`config.mk`:
```
export PLATFORM = ihp-sg13g2
export DESIGN_NAME = bmp_slave_tx
export DESIGN_NICKNAME = d
export VERILOG_FILES = /design/src/rtl/bmp_pkg.sv /design/src/rtl/bmp_tx_skid.sv /design/src/rtl/bmp_slave_tx.sv
export SDC_FILE = /design/constraint.sdc
export NUM_CORES = 1
export LEC_CHECK = 0
export BUFFER_PORTS_ARGS = -buffer_cell sg13g2_buf_4
export CORE_MARGIN = 25
export CORE_UTILIZATION = 61
export CTS_BUF_LIST = sg13g2_buf_8
export CTS_CLUSTER_DIAMETER = 30
export DETAILED_ROUTE_END_ITERATION = 8
export PLACE_DENSITY = 0.95
export RECOVER_POWER = 25
export SLEW_MARGIN = 20
export SYNTH_ARGS = -nofsm -noshare
export SYNTH_HDL_FRONTEND = slang
export SYNTH_SLANG_ARGS = --single-unit
```
`constraint.sdc`:
```
create_clock -name clk -period 2.5 [get_ports clk]
set_clock_uncertainty 0.2 [all_clocks]
set_input_delay 0.25 -clock clk [delete_from_list [all_inputs] [get_ports clk]]
set_output_delay 0.25 -clock clk [all_outputs]
set_load 0.005 [all_outputs]
```
`src/rtl/bmp_pkg.sv`:
```
// bmp_pkg: shared BMP constants, mode encoding, FSM state type and mode check.
//   BMP_MAGIC      "BM" as a little-endian 16-bit value (byte 0 = 8'h42, byte 1 = 8'h4D)
//   BMP_HDR_BYTES  default header length in bytes
//   BMP_FSIZE_LSB  byte offset of the 32-bit file_size field
package bmp_pkg;
    localparam logic [15:0] BMP_MAGIC = 16'h4D42;
    localparam int BMP_HDR_BYTES = 56;
    localparam int BMP_FSIZE_LSB = 2;
    typedef enum logic [1:0] {
        MODE_NONE = 2'b00,
        MODE_TH   = 2'b01,
        MODE_PROC = 2'b10,
        MODE_BAD  = 2'b11
    } mode_t;
    typedef enum logic [1:0] {ST_IDLE, ST_SEND, ST_WAIT} state_t;
    function automatic logic mode_ok(input logic [1:0] m);
        return m == MODE_TH || m == MODE_PROC;
    endfunction
endpackage

```
`src/rtl/bmp_tx_skid.sv`:
```
// bmp_tx_skid: 2-entry register FIFO hiding the 1-cycle memory read latency.
//   clk, reset (sync, active-low), push/pop (same-cycle push+pop allowed),
//   flush (empties the FIFO), din/dout (dout = head entry), full, empty, count.
module bmp_tx_skid #(
    parameter int W = 32
) (
    input  logic         clk,
    input  logic         reset,
    input  logic         push,
    input  logic         pop,
    input  logic         flush,
    input  logic [W-1:0] din,
    output logic [W-1:0] dout,
    output logic         full,
    output logic         empty,
    output logic [1:0]   count
);
    logic [W-1:0] m1;
    assign full  = count == 2'd2;
    assign empty = count == 2'd0;
    always_ff @(posedge clk) begin
        if (!reset || flush) count <= '0;
        else count <= count + 2'(push) - 2'(pop);
    end
    // Head refills from the second entry when full, otherwise straight from din.
    always_ff @(posedge clk) begin
        if ((push && empty) || (pop && (full || push))) dout <= full ? m1 : din;
        if (push && ((count == 2'd1 && !pop) || (full && pop))) m1 <= din;
    end
endmodule

```
`src/rtl/bmp_slave_tx.sv`:
```
// bmp_slave_tx: streams a BMP file from a synchronous-read memory to one scheduler slave port.
//   clk, reset (sync, active-low); start/cfg_mode/cfg_data_proc: launch and latched config;
//   mem_rd/mem_addr/mem_rdata: word fetch, data one cycle after mem_rd;
//   slv_mode/slv_data_valid/slv_data/slv_data_proc/slv_ready: stream port with back-pressure;
//   mstr_cmplt: scheduler end-of-image; busy/done/err: status (err held until next start).
module bmp_slave_tx
    import bmp_pkg::*;
#(
    parameter int DATA_BUS_SIZE = 32,
    parameter int HDR_BYTES     = BMP_HDR_BYTES,
    parameter int ADDR_W        = 16
) (
    input  logic                     clk,
    input  logic                     reset,
    input  logic                     start,
    input  logic [1:0]               cfg_mode,
    input  logic [7:0]               cfg_data_proc,
    output logic                     mem_rd,
    output logic [ADDR_W-1:0]        mem_addr,
    input  logic [DATA_BUS_SIZE-1:0] mem_rdata,
    output logic [1:0]               slv_mode,
    output logic                     slv_data_valid,
    output logic [DATA_BUS_SIZE-1:0] slv_data,
    output logic [7:0]               slv_data_proc,
    input  logic                     slv_ready,
    input  logic                     mstr_cmplt,
    output logic                     busy,
    output logic                     done,
    output logic                     err
);
    localparam int BPW   = DATA_BUS_SIZE / 8;
    localparam int LG    = $clog2(BPW);
    localparam int HDR_W = HDR_BYTES / BPW;
    localparam int FS_W  = (BMP_FSIZE_LSB + 3) / BPW;
    localparam int CW    = ADDR_W + 1;
    state_t state;
    logic [1:0] mode_q, cnt;
    logic [7:0] proc_q;
    logic [CW-1:0] rd_cnt, acc_cnt, n_words, lim;
    logic [ADDR_W-1:0] ret_addr;
    logic [31:0] fs_q, w0_q, fsize;
    logic [15:0] magic;
    logic [32:0] nw33;
    logic [2:0] credit;
    logic [DATA_BUS_SIZE-1:0] head, head_m;
    logic rd_q, fs_ok, size_ok, hdr_eval, abort, push, fire, full, empty, last, valid;
    // On a 32-bit bus the size field straddles words 0 and 1, so word 0 is kept aside.
    if (BPW == 8) begin : g_w64
        assign magic = mem_rdata[15:0];
        assign fsize = mem_rdata[47:16];
    end else begin : g_w32
        assign magic = w0_q[15:0];
        assign fsize = {mem_rdata[15:0], w0_q[31:16]};
    end
    assign nw33     = (33'(fsize) + 33'(BPW - 1)) >> LG;
    assign size_ok  = fsize >= 32'(HDR_BYTES) && nw33 <= (33'(1) << ADDR_W);
    assign hdr_eval = state == ST_SEND && rd_q && ret_addr == ADDR_W'(FS_W);
    assign abort    = hdr_eval && !(magic == BMP_MAGIC && size_ok);
    assign push     = state == ST_SEND && rd_q;
    assign valid    = state == ST_SEND && fs_ok && !empty;
    assign fire     = valid && slv_ready;
    assign last     = acc_cnt == n_words - CW'(1);
    // A word popped this cycle frees its slot, which sustains one word per cycle.
    assign credit   = 3'(cnt) + 3'(rd_q) - 3'(fire);
    assign lim      = fs_ok ? n_words : CW'(HDR_W);
    assign mem_rd   = state == ST_SEND && rd_cnt < lim && credit < 3'd2 && (!full || fire);
    assign mem_addr = rd_cnt[ADDR_W-1:0];
    assign busy           = state != ST_IDLE;
    assign slv_mode       = mode_q;
    assign slv_data_proc  = proc_q;
    assign slv_data_valid = valid;
    assign slv_data       = valid ? head_m : '0;
    // Bytes past the end of the file are zeroed in the final word.
    always_comb begin
        head_m = head;
        for (int k = 0; k < BPW; k++)
            if (((33'(acc_cnt) << LG) + 33'(k)) >= 33'(fs_q)) head_m[8*k +: 8] = 8'h00;
    end
    bmp_tx_skid #(.W(DATA_BUS_SIZE)) u_skid (
        .clk(clk), .reset(reset), .push(push), .pop(fire), .flush(abort),
        .din(mem_rdata), .dout(head), .full(full), .empty(empty), .count(cnt)
    );
    always_ff @(posedge clk) begin
        if (!reset) begin
            state    <= ST_IDLE;
            mode_q   <= '0;
            proc_q   <= '0;
            rd_cnt   <= '0;
            acc_cnt  <= '0;
            n_words  <= '0;
            ret_addr <= '0;
            fs_q     <= '0;
            w0_q     <= '0;
            rd_q     <= 1'b0;
            fs_ok    <= 1'b0;
            done     <= 1'b0;
            err      <= 1'b0;
        end else begin
            done     <= 1'b0;
            rd_q     <= mem_rd;
            ret_addr <= rd_cnt[ADDR_W-1:0];
            if (mem_rd) rd_cnt <= rd_cnt + 1'b1;
            if (push && ret_addr == '0) w0_q <= mem_rdata[31:0];
            case (state)
                ST_IDLE: if (start && !done) begin
                    if (mode_ok(cfg_mode)) begin
                        state   <= ST_SEND;
                        mode_q  <= cfg_mode;
                        proc_q  <= cfg_data_proc;
                        rd_cnt  <= '0;
                        acc_cnt <= '0;
                        fs_ok   <= 1'b0;
                        err     <= 1'b0;
                    end else begin
                        done <= 1'b1;
                        err  <= 1'b1;
                    end
                end
                ST_SEND: if (abort) begin
                    state  <= ST_IDLE;
                    mode_q <= '0;
                    proc_q <= '0;
                    done   <= 1'b1;
                    err    <= 1'b1;
                end else begin
                    if (hdr_eval) begin
                        fs_ok   <= 1'b1;
                        fs_q    <= fsize;
                        n_words <= nw33[ADDR_W:0];
                    end
                    if (fire) begin
                        acc_cnt <= acc_cnt + 1'b1;
                        if (last) state <= ST_WAIT;
                    end
                end
                ST_WAIT: if (mstr_cmplt) begin
                    state  <= ST_IDLE;
                    mode_q <= '0;
                    proc_q <= '0;
                    done   <= 1'b1;
                    err    <= 1'b0;
                end
                default: state <= ST_IDLE;
            endcase
        end
    end
endmodule

```
### Yosys cells after proc, flatten, opt, wreduce, memory -nomap -nowiden

Cells that the tools add are included.

| word-level totals | value |
|---|---|
| flip-flop bits (word level) | 213 |
| input port bits | 47 |
| output and inout port bits | 63 |
| logic and storage cells | 142 |

| cells by class | value |
|---|---|
| add/sub/neg operators | 11 |
| $lt $le $gt $ge | 8 |
| equality and inequality tests | 18 |
| multiplexer cells | 46 |
| bitwise gates (word level) | 1 |
| reductions and logical operators | 42 |

Operator list:

| cell | count |
|---|---|
| two-way mux 17 bit | 9 |
| >= comparator 20 x 32 -> 1 bit | 3 |
| two-way mux 32 bit | 2 |
| two-way mux 8 bit | 8 |
| adder 19 x 2 -> 20 bit (second input constant) | 2 |
| adder 17 x 1 -> 17 bit (second input constant) | 2 |
| one-hot mux 17 bit (2 select lines) | 1 |
| adder 32 x 2 -> 33 bit (second input constant) | 1 |
| >= comparator 19 x 32 -> 1 bit | 1 |
| >= comparator 32 x 6 -> 1 bit (second input constant) | 1 |
| <= comparator 31 x 17 -> 1 bit (second input constant) | 1 |
| one-hot mux 8 bit (3 select lines) | 1 |
| adder 19 x 1 -> 20 bit (second input constant) | 1 |
| AND reduction 5 bit | 4 |
| logical AND 1 bit | 18 |
| two-way mux 2 bit | 9 |
| equality test 17 bit | 1 |
| less-than comparator 17 bit | 1 |
| subtractor 17 x 1 -> 17 bit (second input constant) | 1 |
| equality test 16 x 1 -> 1 bit (second input constant) | 1 |
| equality test 16 x 15 -> 1 bit (second input constant) | 1 |
| zero test 16 bit | 1 |
| inequality test 2 bit (second input constant) | 6 |
| one-hot mux 2 bit (3 select lines) | 2 |
| 20 further kinds | 48 |

### Logic depth before layout (Yosys ltp)

| logic depth | value |
|---|---|
| depth after elaboration | 12 |
| mapped depth | 12 |
| gate-level depth less buffers | 9 |

### Cells and area by module

From an unflattened synthesis, not the netlist that was laid out.

| unflattened totals | value |
|---|---|
| cell total of the unflattened synthesis | 1429 |
| area, all modules | 22871.5 µm² |

Modules (own cells, without submodules):

| module | instances | cells an instance | area each (µm²) | sequential area each (µm²) |
|---|---|---|---|---|
| bmp_slave_tx | 1 | 1076 | 15989.5 | 7201.4 |
| bmp_tx_skid | 1 | 353 | 6881.9 | 3233.3 |

### Worst setup path after synthesis

No wires, ideal clock.

| timing path | value |
|---|---|
| kind | input-to-reg |
| start point | in mem_rdata[2] |
| end point | reg n_words[10] |
| library setup time | 0.117 ns |
| arrival time | 1.603 ns |
| data required time | 2.183 ns |
| setup slack | 0.579 ns |
| cell stages on the path | 11 |
| buffers on the path | 3 |
| path through | buf_2 nand4_1 nor4_1 nand3_1 o21ai_1 nand3_1 nor3_2 buf_8 buf_16 mux2_1 and2_1 |

| on the way | value |
|---|---|
| cells in the longest elaborated chain, start to end | 8 |
| elaborated cells between the ends (all ways) | 9 |
| classes of those cells | add/sub (1); order compare (2); bitwise (1); reduce/logical (5) |

Ends and longest elaborated chain:

| element | RTL line | text |
|---|---|---|
| from (decl) | bmp_slave_tx.sv:20 | `input logic [DATA_BUS_SIZE-1:0] mem_rdata,` |
| adder 32 x 2 -> 33 bit | bmp_slave_tx.sv:55 | `assign nw33 = (33'(fsize) + 33'(BPW - 1)) >> LG;` |
| <= comparator 31 x 17 -> 1 bit | bmp_slave_tx.sv:56 | `assign size_ok = fsize >= 32'(HDR_BYTES) && nw33 <= (33'(1) << ADDR_W);` |
| logical AND 1 bit (*) | bmp_slave_tx.sv:56 |  |
| logical AND 1 bit (*) | bmp_slave_tx.sv:58 | `assign abort = hdr_eval && !(magic == BMP_MAGIC && size_ok);` |
| zero test 1 bit (*) | bmp_slave_tx.sv:58 |  |
| logical AND 1 bit (*) | bmp_slave_tx.sv:58 |  |
| NOT 1 bit (no line) (*) | n/a |  |
| AND reduction 3 bit (no line) (*) | n/a |  |
| to (signal assigned) | bmp_slave_tx.sv:129 | `n_words <= nw33[ADDR_W:0];` |
| to (decl) | bmp_slave_tx.sv:39 | `logic [CW-1:0] rd_cnt, acc_cnt, n_words, lim;` |

Every way passes the cells marked *; elsewhere a longest branch is shown, timed or not.
A chain may end at the register's enable or synchronous reset.

### Worst setup path in the final report

| timing path | value |
|---|---|
| start point | in mem_rdata[8] |
| end point | reg n_words[12] |

Same word-level chain as after synthesis.

==> run_results.csv <==
group,metric,value,unit
status,status,"finished with violations",
status,violations,"max-fanout violations, negative setup slack",
routing,vias,12000,
routing,drtIter0Drc,1152,
min_path,hold_path_depth,1,
sta,setup_viol,19,
synth,ys_types,37,
setup_path,end_kind,"register",
sta,slew_headroom,77.6,%
sta,max_slew.worst_pin.slew,563,ps
min_path,worstHoldPathType,"register to register",
die,start_util,62.7,%
sta,final_max_slew_viol_count,0,
final_layout,finalInstanceArea,0.0277,sq mm
cts,cts_num_sinks,213,
cts,clk_latency,320,ps
global_route,grt_usage,12.1,%
pwr,total_leakage_power,697,nW
sta,fin_crit_sh,102,%
die,die_area,0.0574,sq mm
setup_path,reg2reg_slack,-10,ps
routing,viasPerCell,6.47,
cts,cts_root_buf,"buf_8",
routing,wl_per_cell,30.4,microns
die,tap_cells,0,
pwr,seqPwrFrac,53.2,%
die,io_pins,110,
setup_path,start_kind,"input port",
placed_design,hpwl,35200,microns
die,chipHeight,239,microns
setup_path,arrival,2540,ps
setup_path,worstSetupPathType,"input port to register",
final_layout,final_util,79.3,%
placed_design,io_buffers,109,
setup_path,worstPathCellList,"dlygate4sd3_1 -> buf_4 -> nand3_1 -> nor4_2 -> nand3_1 -> buf_4 -> o21ai_1 -> buf_2 -> nand3_1 -> nor3_2 -> buf_1 -> buf_1 -> nand2b_1 -> a21oi_2",
cts,clock_path_buffers,3,
setup_path,max_stage_delay,370,ps
die,die_w,239,microns
setup_path,worstReg2RegStart,"w0_q[20]$_SDFFE_PN0P_",
pwr,p_clk_share,41.2,%
sta,period_needed,2560,ps
placed_design,place_area,0.0246,sq mm
setup_path,critPathMostFrequentCell,"nand3_1",
synth,syn_area,0.0219,sq mm
routing,routed_wl,56300,microns
routing,dr.pass1.iters,5,
sta,hold_viol_final,0,
final_layout,fin_nets,1859,
pwr,combPwrFrac,5.6,%
setup_path,reg2reg_depth,12,
pwr,switching_share,18.3,%
setup_path,required,2490,ps
die,core-area,0.0349,sq mm
placed_design,place_congestion,0.579,
synth,avgSynthCellArea,15.8,sq um
global_route,grt_pass1_vias,11100,
synth,synth_seq_cells,213,
synth,seq_area_frac_synth,47.6,%
pwr,internal-power,0.00787,W
pwr,p_sw,0.00177,W
cts,cts_inserted_buffers,75,
setup_path,cp_max_fo,8,
synth,ys_warn_count,1,
sta,worst_slack,-55.6,ps
sta,fanout_violations,1,
global_route,grt_start_max_net_pins,17,
cts,htreeDepth,4,
cts,tritoncts,"done",
synth,synth_cells,1385,
global_route,antenna_found_initial,1,
sta,setup_tns,-505,ps
global_route,gr-total-overflow,0,
cts,clk_pin_slew_worst_paths,30,ps
synth,synth_ff_type,"dfrbpq_1",
setup_path,critPathSlowestCell,"dlygate4sd3_1",
routing,drtAntennaViolNets,0,
final_layout,n_antenna_cell,0,
routing,drc,0,
global_route,grt_pass1_wl,81400,microns
min_path,holdCritStartpoint,"fs_q[31]$_SDFFE_PN0P_",
pwr,powerDensity,348,mW/mm^2
setup_path,r2r-end,"n_words[12]$_SDFFE_PN0P_",
min_path,min_to,"fs_q[31]$_SDFFE_PN0P_",
pwr,peakVddDrop,6.22,mV
sta,fmax,391,MHz
final_layout,drive_gt1_share,13.5,%
die,num_rows,49,
final_layout,syn_to_final_growth,26.5,%
run,drv_cap,0,
[through the flow]
step	setup slack, ps	hold WS, ps	total power [W]	cells
floorplan	579	54.1	0.00540	1597
global placement	305	64.3	0.00554	1684
detailed placement	178	67.3	0.00558	1684
CTS	11.1	61.3	0.00952	1844
global route	-127	81.4	0.00986	1853
finish	-55.6	72.7	0.00964	1853
[state kept, by name (all words and copies together) (netlist names)]
register / cells
rd_cnt: 17
slv_mode: 2
fs_ok: 1
ret_addr: 16
slv_data_proc: 8
state: 2
u_skid.dout: 32
w0_q: 32
rd_q: 1
acc_cnt: 17
done: 1
fs_q: 32
n_words: 17
u_skid.m1: 32
u_skid.count: 2
err: 1
[cells by family (layout without fill, tap and decap cells)]
kind of cell,count (synthesis),count (layout),share of synthesized area (%)
AO/OA/AOI/OAI,281,281,12.8
AND/OR/NAND/NOR,618,618,25.8
other,1,213,0.0331
buffers and inverters,183,439,7.07
XOR/XNOR,45,45,2.98
flip-flops,213,213,47.6
multiplexers,44,44,3.64
[worst max-delay path: cells and delay by family]
family / cells / cell delay (ps)
buf+inv: 6 / 1130
simple gates: 6 / 1000
compound gates: 2 / 150
[power groups by stage]
| stage | sequential, W | clock (W) | combinational (W) |
|---|---|---|---|
| global placement | 0.00513 | 0 | 0.000409 |
| CTS | 0.00512 | 0.00391 | 0.000498 |
| floorplan | 0.00511 | 0 | 0.000286 |
| detailed placement | 0.00515 | 0 | 0.000434 |
| finish | 0.00513 | 0.00398 | 0.000539 |
| global route | 0.00515 | 0.00413 | 0.000590 |
[timing repair]
action / in CTS / in global routing
setup endpoints to repair: 13 / 111
hold buffers: 43 / 0
pin swaps: 1 / 11
setup buffers: 0 / 9
gates resized for setup: 3 / 10
hold endpoints to repair: 89 / 0
[routing by layer]
metal | up-vias | routed length (microns) | share of wire, % | GRT usage [%]
Metal1 | 5522 | - | - | -
Metal3 | 884 | 21000 | 37 | 16.3
Metal2 | 5583 | 28300 | 50 | 32.5
Metal5 | - | 53 | 0.094 | 0
Metal4 | 9 | 7000 | 12 | 1.60
[worst max-delay path by stage]
stage                                       start                       end  slack [ps]  depth (start not counted)
after global routing        w0_q[20]$_SDFFE_PN0P_      fs_q[5]$_SDFFE_PN0P_        -130                         12
after CTS                 acc_cnt[1]$_SDFFE_PN0P_              slv_data[22]          10                          9
after detailed placement             mem_rdata[5]     fs_q[11]$_SDFFE_PN0P_         180                         11
after global placement               mem_rdata[5]      fs_q[9]$_SDFFE_PN0P_         300                         11
after floorplan                      mem_rdata[2]  n_words[10]$_SDFFE_PN0P_         580                         11
final                                mem_rdata[8]  n_words[12]$_SDFFE_PN0P_         -60                         14
[cells in the final DEF (no fill, tap or decap), types with 15 or more instances in the layout]
cell,n
and2_1,89
dlygate4sd3_1,43
nand4_1,30
a21o_1,16
dfrbpq_1,212
tiehi,213
mux2_1,44
or3_1,15
nand3_1,32
buf_4,82
xnor2_1,27
nand2_1,95
inv_1,58
nand2_2,21
nand2b_1,95
buf_1,111
a21oi_1,147
nor3_1,16
a21oi_2,19
nor4_1,26
o21ai_1,70
a22oi_1,15
nor2b_1,60
dlygate4sd2_1,25
nor2_1,90
buf_8,92
xor2_1,18
[synth_stat cells, drive strengths merged (8+ instances only)]
cell	number	share of area, %
a21oi	166	7.3
nand4	30	1.5
xnor2	27	1.8
or3	15	0.87
nand3	32	1.3
a221oi	14	0.93
nor2b	60	2.5
inv	43	1.1
nor4	29	1.5
and2	89	3.7
nand2	116	4.2
a22oi	15	0.74
nor2	91	3.0
nand2b	95	3.9
xor2	18	1.2
buf	140	6.0
mux2	44	3.6
or4	13	0.86
dfrbpq	213	48
nor3	19	0.89
or2	10	0.41
o21ai	70	2.9
a21o	16	0.93
nand3b	8	0.46
[area by class of cell]
type                    instances  area [sq um]
repair buffers                278          3260
multi-input cells             988          9940
clock buffers                  89          2100
fillers                      1187          7240
tie cells                     213          1550
inverters                      43           236
flip-flops and latches        213         10400
clock inverters                29           185
(Power assumes the default switching activity.)
